### config.mk
export PLATFORM = ihp-sg13g2
export DESIGN_NAME = fetch_unit
export DESIGN_NICKNAME = d
export VERILOG_FILES = /design/src/rtl/cpu_pkg.sv /design/src/rtl/fetch_fifo.sv /design/src/rtl/fetch_unit.sv
export SDC_FILE = /design/constraint.sdc
export NUM_CORES = 1
export LEC_CHECK = 0
export CAP_MARGIN = 10
export CORE_ASPECT_RATIO = 1.75
export CORE_UTILIZATION = 50
export CTS_CLUSTER_DIAMETER = 150
export DETAILED_ROUTE_END_ITERATION = 8
export DONT_BUFFER_PORTS = 1
export PLACE_DENSITY = 0.68
export SLEW_MARGIN = 0
export SYNTH_ARGS = -nofsm -noshare
export SYNTH_HDL_FRONTEND = slang
export SYNTH_SLANG_ARGS = --single-unit
### constraint.sdc
create_clock -name clk -period 3.31 [get_ports clk]
set_input_delay 0.331 -clock clk [delete_from_list [all_inputs] [get_ports clk]]
set_output_delay 0.331 -clock clk [all_outputs]
set_load 0.03 [all_outputs]
### src/rtl/cpu_pkg.sv
// Shared fetch-stage types and constants: PC/word widths, fetch FSM states, queue entry layout.
package cpu_pkg;

   localparam int PC_W    = 8;
   localparam int WORD_W  = 32;
   localparam int IMEM_AW = 6;
   localparam int PC_STEP = 4;

   typedef enum logic [1:0] {
      IDLE,
      FETCH,
      HOLD,
      DRAIN
   } fetch_state_e;

   typedef struct packed {
      logic [WORD_W-1:0] word;
      logic [PC_W-1:0]   pc;
   } queue_entry_t;

   localparam int ENTRY_W = $bits(queue_entry_t);

endpackage

### src/rtl/fetch_fifo.sv
// Generic synchronous FIFO with push, pop, flush and occupancy count.
// DEPTH must be a power of two so the pointers wrap naturally.
module fetch_fifo #(
   parameter int  WIDTH = 8,
   parameter int  DEPTH = 4,
   localparam int PTR_W = $clog2(DEPTH),
   localparam int CNT_W = $clog2(DEPTH) + 1
) (
   input  logic             clk,
   input  logic             rst,
   input  logic             push,
   input  logic [WIDTH-1:0] push_data,
   input  logic             pop,
   input  logic             flush,
   output logic [WIDTH-1:0] head_data,
   output logic [CNT_W-1:0] count
);

   logic [WIDTH-1:0] mem_q [DEPTH];
   logic [PTR_W-1:0] wr_ptr_q, wr_ptr_d;
   logic [PTR_W-1:0] rd_ptr_q, rd_ptr_d;
   logic [CNT_W-1:0] count_q, count_d;
   logic             mem_we;

   // NOTE: every signal written here gets a default first, so no path can infer a latch.
   always_comb begin
      wr_ptr_d = wr_ptr_q;
      rd_ptr_d = rd_ptr_q;
      count_d  = count_q;
      mem_we   = 1'b0;
      if (flush) begin
         wr_ptr_d = '0;
         rd_ptr_d = '0;
         count_d  = '0;
      end else begin
         mem_we = push;
         if (push) wr_ptr_d = wr_ptr_q + PTR_W'(1);
         if (pop)  rd_ptr_d = rd_ptr_q + PTR_W'(1);
         count_d = count_q + CNT_W'(push) - CNT_W'(pop);
      end
   end

   // NOTE: sequential state uses non-blocking assignments so every flop samples pre-edge values.
   always_ff @(posedge clk) begin
      if (rst) begin
         wr_ptr_q <= '0;
         rd_ptr_q <= '0;
         count_q  <= '0;
      end else begin
         wr_ptr_q <= wr_ptr_d;
         rd_ptr_q <= rd_ptr_d;
         count_q  <= count_d;
      end
   end

   // NOTE: storage is deliberately not reset; an entry is only read once count covers it.
   always_ff @(posedge clk) begin
      if (mem_we) mem_q[wr_ptr_q] <= push_data;
   end

   assign head_data = mem_q[rd_ptr_q];
   assign count     = count_q;

endmodule

### src/rtl/fetch_unit.sv
// Instruction fetch: byte PC, credit-limited word reads, in-order prefetch queue, redirect flush.
// Optional FETCH_STATS_EN adds saturating stat_fetched / stat_flushed counters.
module fetch_unit
   import cpu_pkg::*;
#(
   parameter int              DEPTH    = 4,
   parameter int              MAX_OUT  = 2,
   parameter logic [PC_W-1:0] RESET_PC = 8'h00
) (
   input  logic               clk,
   input  logic               rst,
   output logic               imem_req,
   output logic [IMEM_AW-1:0] imem_addr,
   input  logic               imem_rvalid,
   input  logic [WORD_W-1:0]  imem_rdata,
   input  logic               redirect_valid,
   input  logic [PC_W-1:0]    redirect_pc,
   output logic               instr_valid,
   input  logic               instr_ready,
   output logic [WORD_W-1:0]  instr_word,
   output logic [PC_W-1:0]    instr_pc
`ifdef FETCH_STATS_EN
   ,
   output logic [15:0]        stat_fetched,
   output logic [15:0]        stat_flushed
`endif
);

   localparam int               CNT_W     = $clog2(DEPTH) + 1;
   localparam logic [CNT_W:0]   DEPTH_C   = (CNT_W + 1)'(DEPTH);
   localparam logic [CNT_W-1:0] MAX_OUT_C = CNT_W'(MAX_OUT);

   fetch_state_e       state_q, state_d;
   logic [PC_W-1:0]    pc_q, pc_d;
   logic [CNT_W-1:0]   stale_q, stale_d;
   logic [CNT_W-1:0]   outstanding, q_count, remaining, stale_after;
   logic [PC_W-1:0]    tag_head;
   logic [ENTRY_W-1:0] q_head_raw;
   queue_entry_t       q_head, q_push_entry;
   logic               credit, rsp_live, rsp_stale, handshake;

   // The PC-tag FIFO holds one entry per read in flight, so its count is the outstanding count.
   fetch_fifo #(.WIDTH(PC_W), .DEPTH(DEPTH)) u_tag_fifo (
      .clk       (clk),
      .rst       (rst),
      .push      (imem_req),
      .push_data (pc_q),
      .pop       (rsp_live),
      .flush     (redirect_valid),
      .head_data (tag_head),
      .count     (outstanding)
   );

   fetch_fifo #(.WIDTH(ENTRY_W), .DEPTH(DEPTH)) u_instr_queue (
      .clk       (clk),
      .rst       (rst),
      .push      (rsp_live),
      .push_data (q_push_entry),
      .pop       (handshake),
      .flush     (redirect_valid),
      .head_data (q_head_raw),
      .count     (q_count)
   );

   assign q_push_entry = '{word: imem_rdata, pc: tag_head};
   assign q_head       = queue_entry_t'(q_head_raw);

   assign credit      = (({1'b0, q_count} + {1'b0, outstanding}) < DEPTH_C) && (outstanding < MAX_OUT_C);
   assign rsp_live    = imem_rvalid && (stale_q == '0);
   assign rsp_stale   = imem_rvalid && (stale_q != '0);
   assign instr_valid = (q_count != '0);
   assign handshake   = instr_valid && instr_ready;
   assign imem_req    = (state_q == FETCH) && credit && !redirect_valid;
   assign imem_addr   = pc_q[PC_W-1:2];
   assign instr_word  = instr_valid ? q_head.word : '0;
   assign instr_pc    = instr_valid ? q_head.pc : '0;

   // Reads still owed after this cycle's response; on a redirect they all turn stale.
   assign remaining   = outstanding - CNT_W'(rsp_live);
   assign stale_after = stale_q - CNT_W'(rsp_stale);

   always_comb begin
      state_d = state_q;
      pc_d    = imem_req ? pc_q + PC_W'(PC_STEP) : pc_q;
      stale_d = stale_after;
      unique case (state_q)
         IDLE:    state_d = FETCH;
         FETCH:   if (!credit) state_d = HOLD;
         HOLD:    if (credit) state_d = FETCH;
         DRAIN:   if (stale_after == '0) state_d = FETCH;
         default: state_d = IDLE;
      endcase
      if (redirect_valid) begin
         pc_d    = {redirect_pc[PC_W-1:2], 2'b00};
         stale_d = stale_after + remaining;
         state_d = (stale_d != '0) ? DRAIN : FETCH;
      end
   end

   always_ff @(posedge clk) begin
      if (rst) begin
         state_q <= IDLE;
         pc_q    <= RESET_PC;
         stale_q <= '0;
      end else begin
         state_q <= state_d;
         pc_q    <= pc_d;
         stale_q <= stale_d;
      end
   end

`ifdef FETCH_STATS_EN
   logic [15:0] fetched_q, fetched_d;
   logic [15:0] flushed_q, flushed_d;
   logic [16:0] flush_sum;

   // A word handshaked in the redirect cycle belongs to decode and is not counted as flushed.
   always_comb begin
      fetched_d = fetched_q;
      flushed_d = flushed_q;
      flush_sum = {1'b0, flushed_q} + 17'(q_count) - 17'(handshake) + 17'(outstanding);
      if (handshake && (fetched_q != 16'hFFFF)) fetched_d = fetched_q + 16'd1;
      if (redirect_valid) flushed_d = flush_sum[16] ? 16'hFFFF : flush_sum[15:0];
   end

   always_ff @(posedge clk) begin
      if (rst) begin
         fetched_q <= '0;
         flushed_q <= '0;
      end else begin
         fetched_q <= fetched_d;
         flushed_q <= flushed_d;
      end
   end

   assign stat_fetched = fetched_q;
   assign stat_flushed = flushed_q;
`endif

endmodule

* After elaboration in Yosys (flattened, before gate mapping)
Memories as Yosys holds them, arrays and structs flattened. A register that Yosys moved wholly into a read port is not among the register bits.
Cells that the tools add are included.
** Word-level totals
- Flip-flop bits (word level) :: 27
- Bits in latches :: 0
- RAM bits :: 192
- ROM bits :: 0
- Input port bits :: 45
- Output and inout bits :: 48
- Word-level logic and storage cells :: 70
- Memories :: 2
** Memories
- u_instr_queue.mem_q :: words 4, width 40, read ports 1, clocked after memory_dff 1, write ports 1, line fetch_fifo.sv:19 : logic [WIDTH-1:0] mem_q [DEPTH];
- u_tag_fifo.mem_q :: words 4, width 8, read ports 1, clocked after memory_dff 1, write ports 1, line fetch_fifo.sv:19
** Cells by class
- $add $sub $neg :: 13
- Multipliers :: 0
- Divide/modulo/power cells :: 0
- Order comparisons :: 2
- Equal/unequal tests :: 6
- Shifts and indexed selects :: 0
- Mux-type cells :: 21
- Bitwise logic cells :: 0
- Reduce and logical (&&, ||, !) cells :: 16
** Operators by type and width (number)
- 2-to-1 mux 32 bit :: 1
- 2-to-1 mux 8 bit :: 3
- 2-to-1 mux 2 bit :: 9
- subtractor 3 x 1 -> 3 bit :: 4
- != test 3 bit (second input constant) :: 3
- nonzero test 3 bit :: 3
- adder 2 x 1 -> 2 bit (second input constant) :: 4
- adder 8 x 3 -> 8 bit (second input constant) :: 1
- case mux 2 bit (4 select lines) :: 1
- adder 3 x 1 -> 3 bit :: 2
- logical AND 1 bit :: 6
- zero test 3 bit :: 2
- 2-to-1 mux 1 bit :: 6
- adder 3 x 3 -> 4 bit :: 1
- == test 2 bit (second input constant) :: 2
- < comparator 4 x 3 -> 1 bit (second input constant) :: 1
- adder 3 bit :: 1
- < comparator 3 x 2 -> 1 bit (second input constant) :: 1
- 2-to-1 mux 3 bit :: 1
- AND reduction 3 bit :: 1
- == test 2 x 1 -> 1 bit (second input constant) :: 1
- zero test 2 bit :: 1
- nonzero test 2 bit :: 1
- OR reduction 2 bit :: 1
- zero test 1 bit :: 1

* Logic depth before layout (Yosys ltp)
Gate-level depths: netlist (run 1).
- Word-level depth :: 8
- Depth in mapped cells :: 9
- Depth with buffers taken out :: 8

* Cells and area by module
From an unflattened synthesis (run 1), not the netlist that was laid out.
** Second synthesis, totals
- Cell total of the unflattened synthesis :: 703
- Area total of the unflattened synthesis :: 18775.3 sq um
** Modules (own cells, without submodules)
- fetch_fifo (u_instr_queue) :: instances 1, cells an instance 435, area an instance 13629.7 sq um, seq. area each 8279.1 sq um
- fetch_fifo (u_tag_fifo) :: instances 1, cells an instance 120, area an instance 3311.2 sq um, seq. area each 2008.5 sq um
- fetch_unit :: instances 1, cells an instance 148, area an instance 1834.3 sq um, seq. area each 538.9 sq um

* Worst setup path before layout (run 1)
No wires, ideal clock.
- Path type :: register to output
- Start point :: register (tool-made name)
- End point :: output port instr_pc[2]
- Data arrival time :: 1078 ps
- Required time :: 2979 ps
- Path slack :: 1901 ps
- Cell stages (with the launch flop) :: 6
- Path buffers :: 3
- Cells stage by stage :: dfrbpq_1 > buf_1 > buf_2 > buf_2 > mux4_1 > and2_1
** RTL lines
- to (decl) :: line fetch_unit.sv:21 : output logic [PC_W-1:0] instr_pc

==> impl_metrics.csv, run 1 <==
group,metric,value,unit
status,outcome,"completed",
routing,wire_per_inst,31.51,um
grt,grt_pass1_wl,44110,um
routing,drt_iter0_drc,295,
yosys,syn_area,17520,um^2
sta,tns,0,ns
pwr,ir_worst_vdd,3.891,mV
sta,relSlewSlack,0.7839,
clock_network,clock_latency,0.29,ns
die,start_util,0.5053,
die,nWellTaps,0,
yosys,synth_top_flop_cell,"dfrbpq_1",
layout,num_antenna_cells,0,
clock_network,cts_buffers,31,
yosys,synthTopCellsByArea,"dfrbpq_1, mux2_1, mux4_1",
yosys,synth_simple_gate_area_share,0.06576,
pwr,pwr-share-clk,0.291,
yosys,synth_largest_area_cell,"dfrbpq_1",
worst_hold_path,hp-class,"input port to flip-flop",
sta,final.min_clock_period,1.920,ns
yosys,synth-xor-area-share,0.01988,
pwr,p_int,0.005870,W
routing,wl,28330,um
layout,multi_input_area,6693,um^2
sta,setup_viol,0,
clock_network,htree_levels,2,
sta,drv_fanout,0,
yosys,synth-compound-area-share,0.01843,
die,die_width,176.5,um
sta,rsz0062_at_grt,"no",
die,die_h,282.6,um
layout,regArea,10040,um^2
sta,max_clock_freq,0.5210,GHz
layout,fin_cells,899,
pwr,seq_power_share,0.596,
layout,drive_above_1_share,0.05006,
grt,gr-usage-all-layers,0.07653,
grt,grt-ovfl-total,0,
place,placed_cells,865,
place,post-dp-hpwl,21900,um
sta,fin_crit_sh,0.5799,
clock_network,postCtsSetupBuffers,0,
grt,antenna_found_initial,0,
setup_path,worstPathRequired,2.98,ns
sta,tightest_slew,0.5418,ns
grt,grt_pass1_vias,5856,
layout,final_util,0.5771,
clock_network,clockBufferDepth,3,
yosys,synthMuxAreaShare,0.2779,
yosys,synth_comb_area_leader,"multiplexers",
yosys,yosysSeqAreaShare,0.5732,
layout,nets,943,
clock_network,clock-root-buffer,"buf_8",
place,port_buffers,0,
pwr,switching_share,0.1689,
clock_network,cts.clk_slew.worst_paths,0.03,ns
setup_path,cp_slowest_cell,"buf_1",
grt,grt_max_degree,19,
setup_path,cp-end-kind,"output port",
yosys,synthCells,675,
layout,layout_common_cells,"dfrbpq_1, tiehi, mux2_1",
setup_path,crit_type,"flip-flop to output port",
sta,drv_slew,0,
yosys,synth_cell_type_count,38,
job,max-cap-violations,0,
pwr,p_leak,1042,nW
yosys,ys_warn_count,1,
setup_path,worstPathCellList,"buf_1 -> mux4_1 -> and2_1",
routing,vias,5403,
pwr,comb_power_share,0.113,
clock_network,cts.sinks,205,
clock_network,cts_tree,"done",
die,core,34670,um^2
pwr,pwr_density_cell,353.0,nW/um^2
setup_path,arrival,1.59,ns
setup_path,critical_path.max_stage_delay,0.43,ns
routing,drt_pass1_iterations,4,
pwr,p_switching,0.001193,W
setup_path,regToRegStartpoint,"stale_q[1]$_SDFF_PP0_",
sta,final-hold-violation-count,0,
clock_network,cts_resized,0,
yosys,avgSynthCellArea,25.96,um^2
place,finalWeightedCongestion,0.4945,
layout,fillCellCount,1713,
setup_path,crit_fanout,8,
yosys,ys_ff_latch,205,
clock_network,cts_hold_buf,0,
die,die_area,49890,um^2
routing,drc,0,
yosys,yosysTopAreaCellShare,0.5732,
layout,area_growth,14.21,%
die,std_cell_rows,65,
routing,viasPerCell,6.010,
worst_hold_path,min-delay-start,"rst",
routing,drt.antenna.violating_nets,0,
setup_path,start_kind,"flip-flop",
die,num_io_pins,93,
sta,finClkSkew,0.004890,ns
-- final cells by class --
class	count	area share
Clock buffer	34	0.07054
Sequential cell	205	0.5019
Timing Repair Buffer	43	0.01560
Multi-Input combinational cell	402	0.3345
Inverter	8	0.002448
Tie cell	207	0.07507
-- registers in the layout (all words and copies together) (netlist names), 3 cells and up, named ones only --
register,cells
u_instr_queue.mem_q,152
u_tag_fifo.count,3
u_tag_fifo.mem_q,24
stale_q,3
pc_q,6
u_instr_queue.count,3
-- path summary, 6_finish.rpt --
check	slack [ns]	endpoint	cells after the start
min reg2reg	0.31	u_tag_fifo.mem_q[1][4]$_DFFE_PP_	1
min	0.09	state_q[0]$_SDFFE_PP0P_	1
max	1.39	instr_word[3]	3
max reg2reg	1.45	u_instr_queue.mem_q[3][23]$_DFFE_PP_	7
-- worst max-delay path, delay by kind of cell, from the launching register on --
family | cells | cell delay (ns)
flops | 1 | 0.33
mux | 1 | 0.36
buf+inv | 1 | 0.43
simple gates | 1 | 0.17
-- synthesized netlist by cell type, types with 8 or more instances --
| master | count |
|---|---|
| mux2_1 | 176 |
| nand2_1 | 11 |
| nand3_1 | 9 |
| mux4_1 | 44 |
| o21ai_1 | 14 |
| xnor2_1 | 16 |
| a21oi_1 | 13 |
| xor2_1 | 8 |
| nor2_1 | 30 |
| buf_8 | 12 |
| dfrbpq_1 | 205 |
| buf_2 | 9 |
| buf_1 | 29 |
| and2_1 | 40 |
-- metal layers --
metal	share of wire	wire, um	vias up	global-route usage
Metal1	-	-	2859	-
Metal2	0.60	17060	2480	0.2127
Metal3	0.38	10900	64	0.1038
Metal4	0.013	374	0	0.0007091
Metal5	0	0	-	0
-- power groups by stage --
stage	registers (W)	clock network, W	logic [W]
floorplan	0.00415	0	0.000721
global placement	0.00420	0	0.000774
detailed placement	0.00424	0	0.000795
CTS	0.00421	0.00208	0.000804
global route	0.00424	0.00217	0.000874
finish	0.00421	0.00206	0.000800
-- kinds of logic after synthesis --
family,after synthesis
flip-flops,205
AND/OR/NAND/NOR,125
multiplexers,220
AO/OA/AOI/OAI,33
XOR/XNOR,24
other,2
buffers and inverters,66
-- through the flow --
step	worst slack, ns	total power (W)	area, um^2	hold WS, ns
5_1_grt	1.221	0.007282	20010	0.06096
2_1_floorplan	1.901	0.004876	19010	0.2985
3_3_place_gp	1.395	0.004977	18600	0.3077
3_5_place_dp	1.371	0.005035	18600	0.3093
4_1_cts	1.364	0.007092	20010	0.07118
6_report	1.390	0.007064	20010	0.08963
(Power assumes the default switching activity.)
==> inputs of run 2 (changes only) <==
- ABC_AREA: not set -> 1
- PLACE_DENSITY: 0.68 -> 0.71
- clock period: 3.31 -> 1.7 ns (I/O delays scaled with it)
==> run 2 against run 1 <==
  * Total power is 100% higher
  * Register-to-register slack worse by 1.2 ns
  * Largest cell class unchanged
  * Clock skew hardly changed
  * First-iteration DRC count is 24% higher
  * Critical endpoint is now imem_req
==> impl_metrics.csv, run 2 <==
group,metric,value,unit
sta,tightest_slew,0.3128,ns
yosys,synth_top_flop_cell,"dfrbpq_1",
routing,drc,0,
yosys,avgSynthCellArea,15.65,um^2
sta,tns,0,ns
routing,vias,8157,
die,die_width,178.7,um
yosys,ys_top_cells_by_count,"dfrbpq_1, a21oi_1, o21ai_1",
grt,grt-ovfl-total,0,
sta,fin_crit_sh,0.9100,
setup_path,r2r_setup_slack,0.24,ns
sta,final-hold-violation-count,0,
die,die_h,286.5,um
worst_hold_path,hold_end,"pc_q[3]$_SDFFE_PP0P_",
layout,drive_above_1_share,0.07417,
die,num_io_pins,93,
layout,top_regs,"u_instr_queue.mem_q: 152 flops, u_tag_fifo.mem_q: 24 flops, pc_q: 6 flops",
place,post-dp-hpwl,24220,um
status,outcome,"completed",
sta,finClkSkew,0.005030,ns
sta,drv_slew,0,
sta,fin_ws,0.1530,ns
job,max-cap-violations,0,
clock_network,clockBufferDepth,3,
sta,relSlewSlack,0.8753,
pwr,ir_worst_vdd,8.386,mV
grt,grt_pass1_wl,51830,um
die,core,35690,um^2
sta,max_clock_freq,0.6464,GHz
routing,wire_per_inst,21.14,um
layout,fillCellCount,1816,
pwr,pwr_density_cell,636.9,nW/um^2
place,finalWeightedCongestion,0.4937,
yosys,synth_comb_area_leader,"compound AO/OA/AOI/OAI gates",
grt,gr-usage-all-layers,0.08474,
setup_path,start_kind,"flip-flop",
yosys,synthMuxAreaShare,0.004016,
yosys,synth_largest_area_cell,"dfrbpq_1",
grt,grt_max_degree,17,
place,port_buffers,0,
routing,drt_pass1_iterations,4,
sta,rsz0062_at_grt,"no",
layout,final_common_cell,"tiehi",
setup_path,worstPathRequired,1.53,ns
sta,final.min_clock_period,1.547,ns
clock_network,cts.clk_slew.worst_paths,0.03,ns
routing,wl,31920,um
layout,largest_register,"u_instr_queue.mem_q",
setup_path,crit_fanout,6,
clock_network,cts_tree,"done",
yosys,yosysSeqAreaShare,0.5557,
yosys,synth-xor-area-share,0.009639,
worst_hold_path,hp-class,"input port to flip-flop",
yosys,synth_simple_gate_area_share,0.1718,
setup_path,reg2reg_depth,10,
layout,largest_reg_flops,152,
clock_network,cts_buffers,31,
setup_path,arrival,1.38,ns
pwr,finalPower,0.01431,W
routing,viasPerCell,5.402,
die,std_cell_rows,66,
place,place_ws,0.2499,ns
setup_path,crit_type,"flip-flop to output port",
die,start_util,0.5064,
grt,grt_pass1_vias,8183,
yosys,synth_cell_type_count,30,
layout,layout_common_cells,"tiehi, dfrbpq_1, a21oi_1",
sta,setup_viol,0,
clock_network,clock-root-buffer,"buf_8",
yosys,synth-compound-area-share,0.1780,
sta,drv_fanout,0,
yosys,yosysTopAreaCellShare,0.5557,
routing,drt_iter0_drc,366,
clock_network,clock_latency,0.30,ns
layout,num_antenna_cells,0,
worst_hold_path,min-delay-start,"redirect_valid",
setup_path,r2r_end,"u_instr_queue.mem_q[1][17]$_DFFE_PP_",
layout,area_growth,24.35,%
die,die_area,51200,um^2
yosys,synthCells,1155,
layout,nets,1554,
setup_path,regToRegStartpoint,"stale_q[1]$_SDFF_PP0_",
yosys,synthTopCellsByArea,"dfrbpq_1, a21oi_1, o21ai_1",
yosys,syn_area,18070,um^2
yosys,yosysMostFrequentCell,"dfrbpq_1",
clock_network,postCtsSetupBuffers,0,
clock_network,htree_levels,2,
setup_path,cp-end-kind,"output port",
yosys,ys_ff_latch,205,
grt,antenna_found_initial,0,
die,nWellTaps,0,
clock_network,cts.sinks,205,
pwr,p_leak,967.2,nW
routing,drt.antenna.violating_nets,0,
worst_hold_path,holdPathStages,2,
yosys,ys_warn_count,1,
[run 2: cell families after synthesis]
family,after synthesis
and+or+nand+nor,384
AOI/OAI and AO/OA,350
DFF,205
buffers and inverters,198
xor gates and xnor gates,12
muxes,4
other,2
[run 2: area by class of cell]
cell class,instances,area [um^2],share of cell area
repair buffers,194,2275,0.1013
multi-input cells,750,6568,0.2923
flip-flops and latches,205,10040,0.4470
inverters,120,669.5,0.02979
clock buffers,34,1412,0.06282
tie cells,207,1502,0.06686
[run 2: report_power, final]
group | switching [W] | total (W) | internal, W
clock network | 0.00139 | 0.00402 | 0.00264
logic | 0.00113 | 0.00214 | 0.00101
registers | 0.000320 | 0.00815 | 0.00783
[run 2: worst max-delay path by stage]
stage                     depth (start not counted)                                    to                              start
after detailed placement                         10  u_instr_queue.mem_q[1][17]$_DFFE_PP_              stale_q[1]$_SDFF_PP0_
after global routing                              7                           instr_pc[4]                          flip-flop
after floorplan                                   6                           instr_pc[2]  u_instr_queue.count[1]$_SDFF_PP0_
after CTS                                         7                        instr_word[27]                          flip-flop
final                                             7                              imem_req     u_tag_fifo.count[0]$_SDFF_PP0_
after global placement                           10  u_instr_queue.mem_q[1][17]$_DFFE_PP_              stale_q[1]$_SDFF_PP0_
[run 2: what timing repair did]
action / 4_1_cts / 5_1_grt
endpoints found under the hold margin: 47 / 5
hold buffers: 34 / 4
setup endpoints to repair: 10 / 19
resized for setup: 3 / 7
[run 2: worst max-delay path, cell delays in order, from the launching register on]
cell and delay [ns]:
dfrbpq_1 0.18, inv_1 0.09, nor3_1 0.07, nor4_2 0.17, nand2_2 0.15, inv_2 0.09
buf_1 0.15, buf_2 0.17
[run 2: metal layers]
layer   GRT usage  vias to the layer above  wire length [um]
Metal2     0.2384                     3590             19580
Metal5          0                        -                 0
Metal1          -                     4446                 -
Metal4          0                        0               577
Metal3     0.1127                      121             11760
[run 2: stage by stage]
step	cells	hold WS, ns	util	instance area [um^2]
after floorplan	1360	0.2677	-	19560
after global placement	1438	0.2258	0.5721	20420
after detailed placement	1438	0.2280	0.5721	20420
after CTS	1506	0.0003913	0.6274	22390
after global routing	1510	0.0004990	0.6297	22470
final	1510	0.01368	0.6297	22470
==> inputs of run 3 (changes only) <==
- ABC_AREA: 1 -> 0
==> run 3 against run 2 <==
  * Setup slack lost 0.014 ns
  * Sequential power up 0.5%
  * Largest cell class unchanged
  * Combinational power down 20%
  * Critical endpoint is now instr_word[22]
  * Highest routed layer is now Metal5
  * Flip-flop and latch count unchanged
==> impl_metrics.csv, run 3 (synthesis gave the netlist of run 1 again) <==
group,metric,value,unit
status,outcome,"completed",
grt,grt_max_degree,15,
layout,nets,1025,
sta,max_clock_freq,0.6408,GHz
sta,drv_fanout,0,
setup_path,r2r_setup_slack,0.15,ns
clock_network,clockBufferDepth,3,
die,nWellTaps,0,
sta,final.min_clock_period,1.561,ns
pwr,finalPower,0.01392,W
clock_network,cts_buffers,31,
pwr,p_leak,995.0,nW
die,std_cell_rows,65,
routing,drc,0,
grt,grt_pass1_vias,6256,
layout,layout_common_cells,"dfrbpq_1, tiehi, mux2_1",
clock_network,cts.clk_slew.worst_paths,0.03,ns
sta,tns,0,ns
die,die_width,176.5,um
worst_hold_path,hold_end,"u_instr_queue.mem_q[3][32]$_DFFE_PP_",
layout,area_growth,21.21,%
setup_path,cp-end-kind,"output port",
place,post-dp-hpwl,22360,um
die,start_util,0.5053,
worst_hold_path,holdPathStages,1,
layout,largest_reg_flops,152,
place,port_buffers,0,
layout,largest_register,"u_instr_queue.mem_q",
worst_hold_path,hp-class,"input port to flip-flop",
sta,final-hold-violation-count,0,
sta,fin_ws,0.1395,ns
sta,drv_slew,0,
clock_network,cts.sinks,205,
routing,drt_pass1_iterations,4,
layout,drive_above_1_share,0.06116,
routing,wire_per_inst,30.88,um
grt,grt-ovfl-total,0,
routing,wl,30300,um
clock_network,clock-root-buffer,"buf_8",
clock_network,postCtsSetupBuffers,0,
die,die_h,282.6,um
routing,vias,5753,
clock_network,clock_latency,0.29,ns
grt,grt_pass1_wl,46740,um
sta,relSlewSlack,0.8667,
routing,viasPerCell,5.864,
die,num_io_pins,93,
clock_network,cts_tree,"done",
setup_path,reg2reg_depth,6,
setup_path,start_kind,"flip-flop",
die,die_area,49890,um^2
setup_path,arrival,1.39,ns
grt,gr-usage-all-layers,0.08037,
pwr,pwr_density_cell,655.3,nW/um^2
layout,num_antenna_cells,0,
routing,drt.antenna.violating_nets,0,
layout,fin_cells,981,
clock_network,htree_levels,2,
setup_path,regToRegStartpoint,"stale_q[1]$_SDFF_PP0_",
place,place_ws,0.1547,ns
setup_path,worstPathRequired,1.53,ns
setup_path,crit_fanout,8,
setup_path,crit_type,"flip-flop to output port",
place,placed_cells,888,
pwr,ir_worst_vdd,7.612,mV
sta,fin_crit_sh,0.9180,
routing,drt_iter0_drc,285,
grt,antenna_found_initial,0,
sta,tightest_slew,0.3342,ns
worst_hold_path,min-delay-start,"imem_rdata[24]",
place,finalWeightedCongestion,0.4987,
sta,setup_viol,0,
layout,top_regs,"u_instr_queue.mem_q: 152 flops, u_tag_fifo.mem_q: 24 flops, pc_q: 6 flops",
job,max-cap-violations,0,
setup_path,r2r_end,"u_instr_queue.mem_q[0][34]$_DFFE_PP_",
die,core,34670,um^2
sta,finClkSkew,0.005503,ns
## run 3: cell count changes in the layout (fill, tap and decap cells not counted), sizes merged, moves of 44 or more
| cell | previous run | this run |
|---|---|---|
| mux2 | 4 | 176 |
| a21oi | 185 | 13 |
| nor2 | 101 | 30 |
| inv | 120 | 8 |
| nand2b | 68 | 6 |
| nand2 | 145 | 13 |
| mux4 | 0 | 44 |
| buf | 190 | 100 |
| o21ai | 151 | 14 |
## run 3: area by class of cell
cell class	instances	area (um^2)
fill	1619	13440
sequential	205	10040
multi-input combinational	402	6704
timing repair buffer	125	1528
tie	207	1502
clock buffer	34	1412
inverter	8	48.99
## run 3: worst max path at each step
stage	from	to	slack [ns]	cells past startpoint
4_1_cts	u_instr_queue.count[2]$_SDFF_PP0_	pc_q[6]$_SDFFE_PP0P_	0.02	6
3_5_place_dp	stale_q[1]$_SDFF_PP0_	u_instr_queue.mem_q[0][30]$_DFFE_PP_	0.15	6
3_3_place_gp	stale_q[1]$_SDFF_PP0_	u_instr_queue.mem_q[0][31]$_DFFE_PP_	0.22	6
5_1_grt	u_instr_queue.count[2]$_SDFF_PP0_	instr_word[27]	-0.002	4
2_1_floorplan	u_tag_fifo.count[1]$_SDFF_PP0_	u_tag_fifo.mem_q[1][7]$_DFFE_PP_	0.37	8
6_report	u_instr_queue.count[1]$_SDFF_PP0_	instr_word[22]	0.14	4
## run 3: where the power goes
part | switching [W] | total, W | internal [W]
registers | 0.000355 | 0.00819 | 0.00783
clock network | 0.00138 | 0.00402 | 0.00264
logic | 0.000664 | 0.00171 | 0.00105
total | 0.00240 | 0.0139 | 0.0115
## run 3: timing repair
action | CTS | global route
hold buffers | 36 | 23
endpoints found under the setup margin | 0 | 1
hold endpoints to repair | 82 | 39
gates resized for setup | 0 | 1
## run 3: through the flow
stage	area (um^2)	hold WS [ns]	util
floorplan	19010	0.2808	-
detailed placement	18850	0.2310	0.5437
global placement	18850	0.2309	0.5437
finish	21240	0.01373	0.6125
global route	21240	0.0002152	0.6125
CTS	20850	0.00004127	0.6014
## run 3: worst max-delay path, cell delays in order (launching register included)
cell	delay, ns
dfrbpq_1	0.23
or3_1	0.24
buf_1	0.21
buf_2	0.21
and2_1	0.22
## run 3: layer usage
metal   vias up  wire length, um  track usage
Metal2     2642            18470       0.2247
Metal3       79            11450       0.1074
Metal1     3030                -            -
Metal4        2              377     0.001507
Metal5        -                1            0
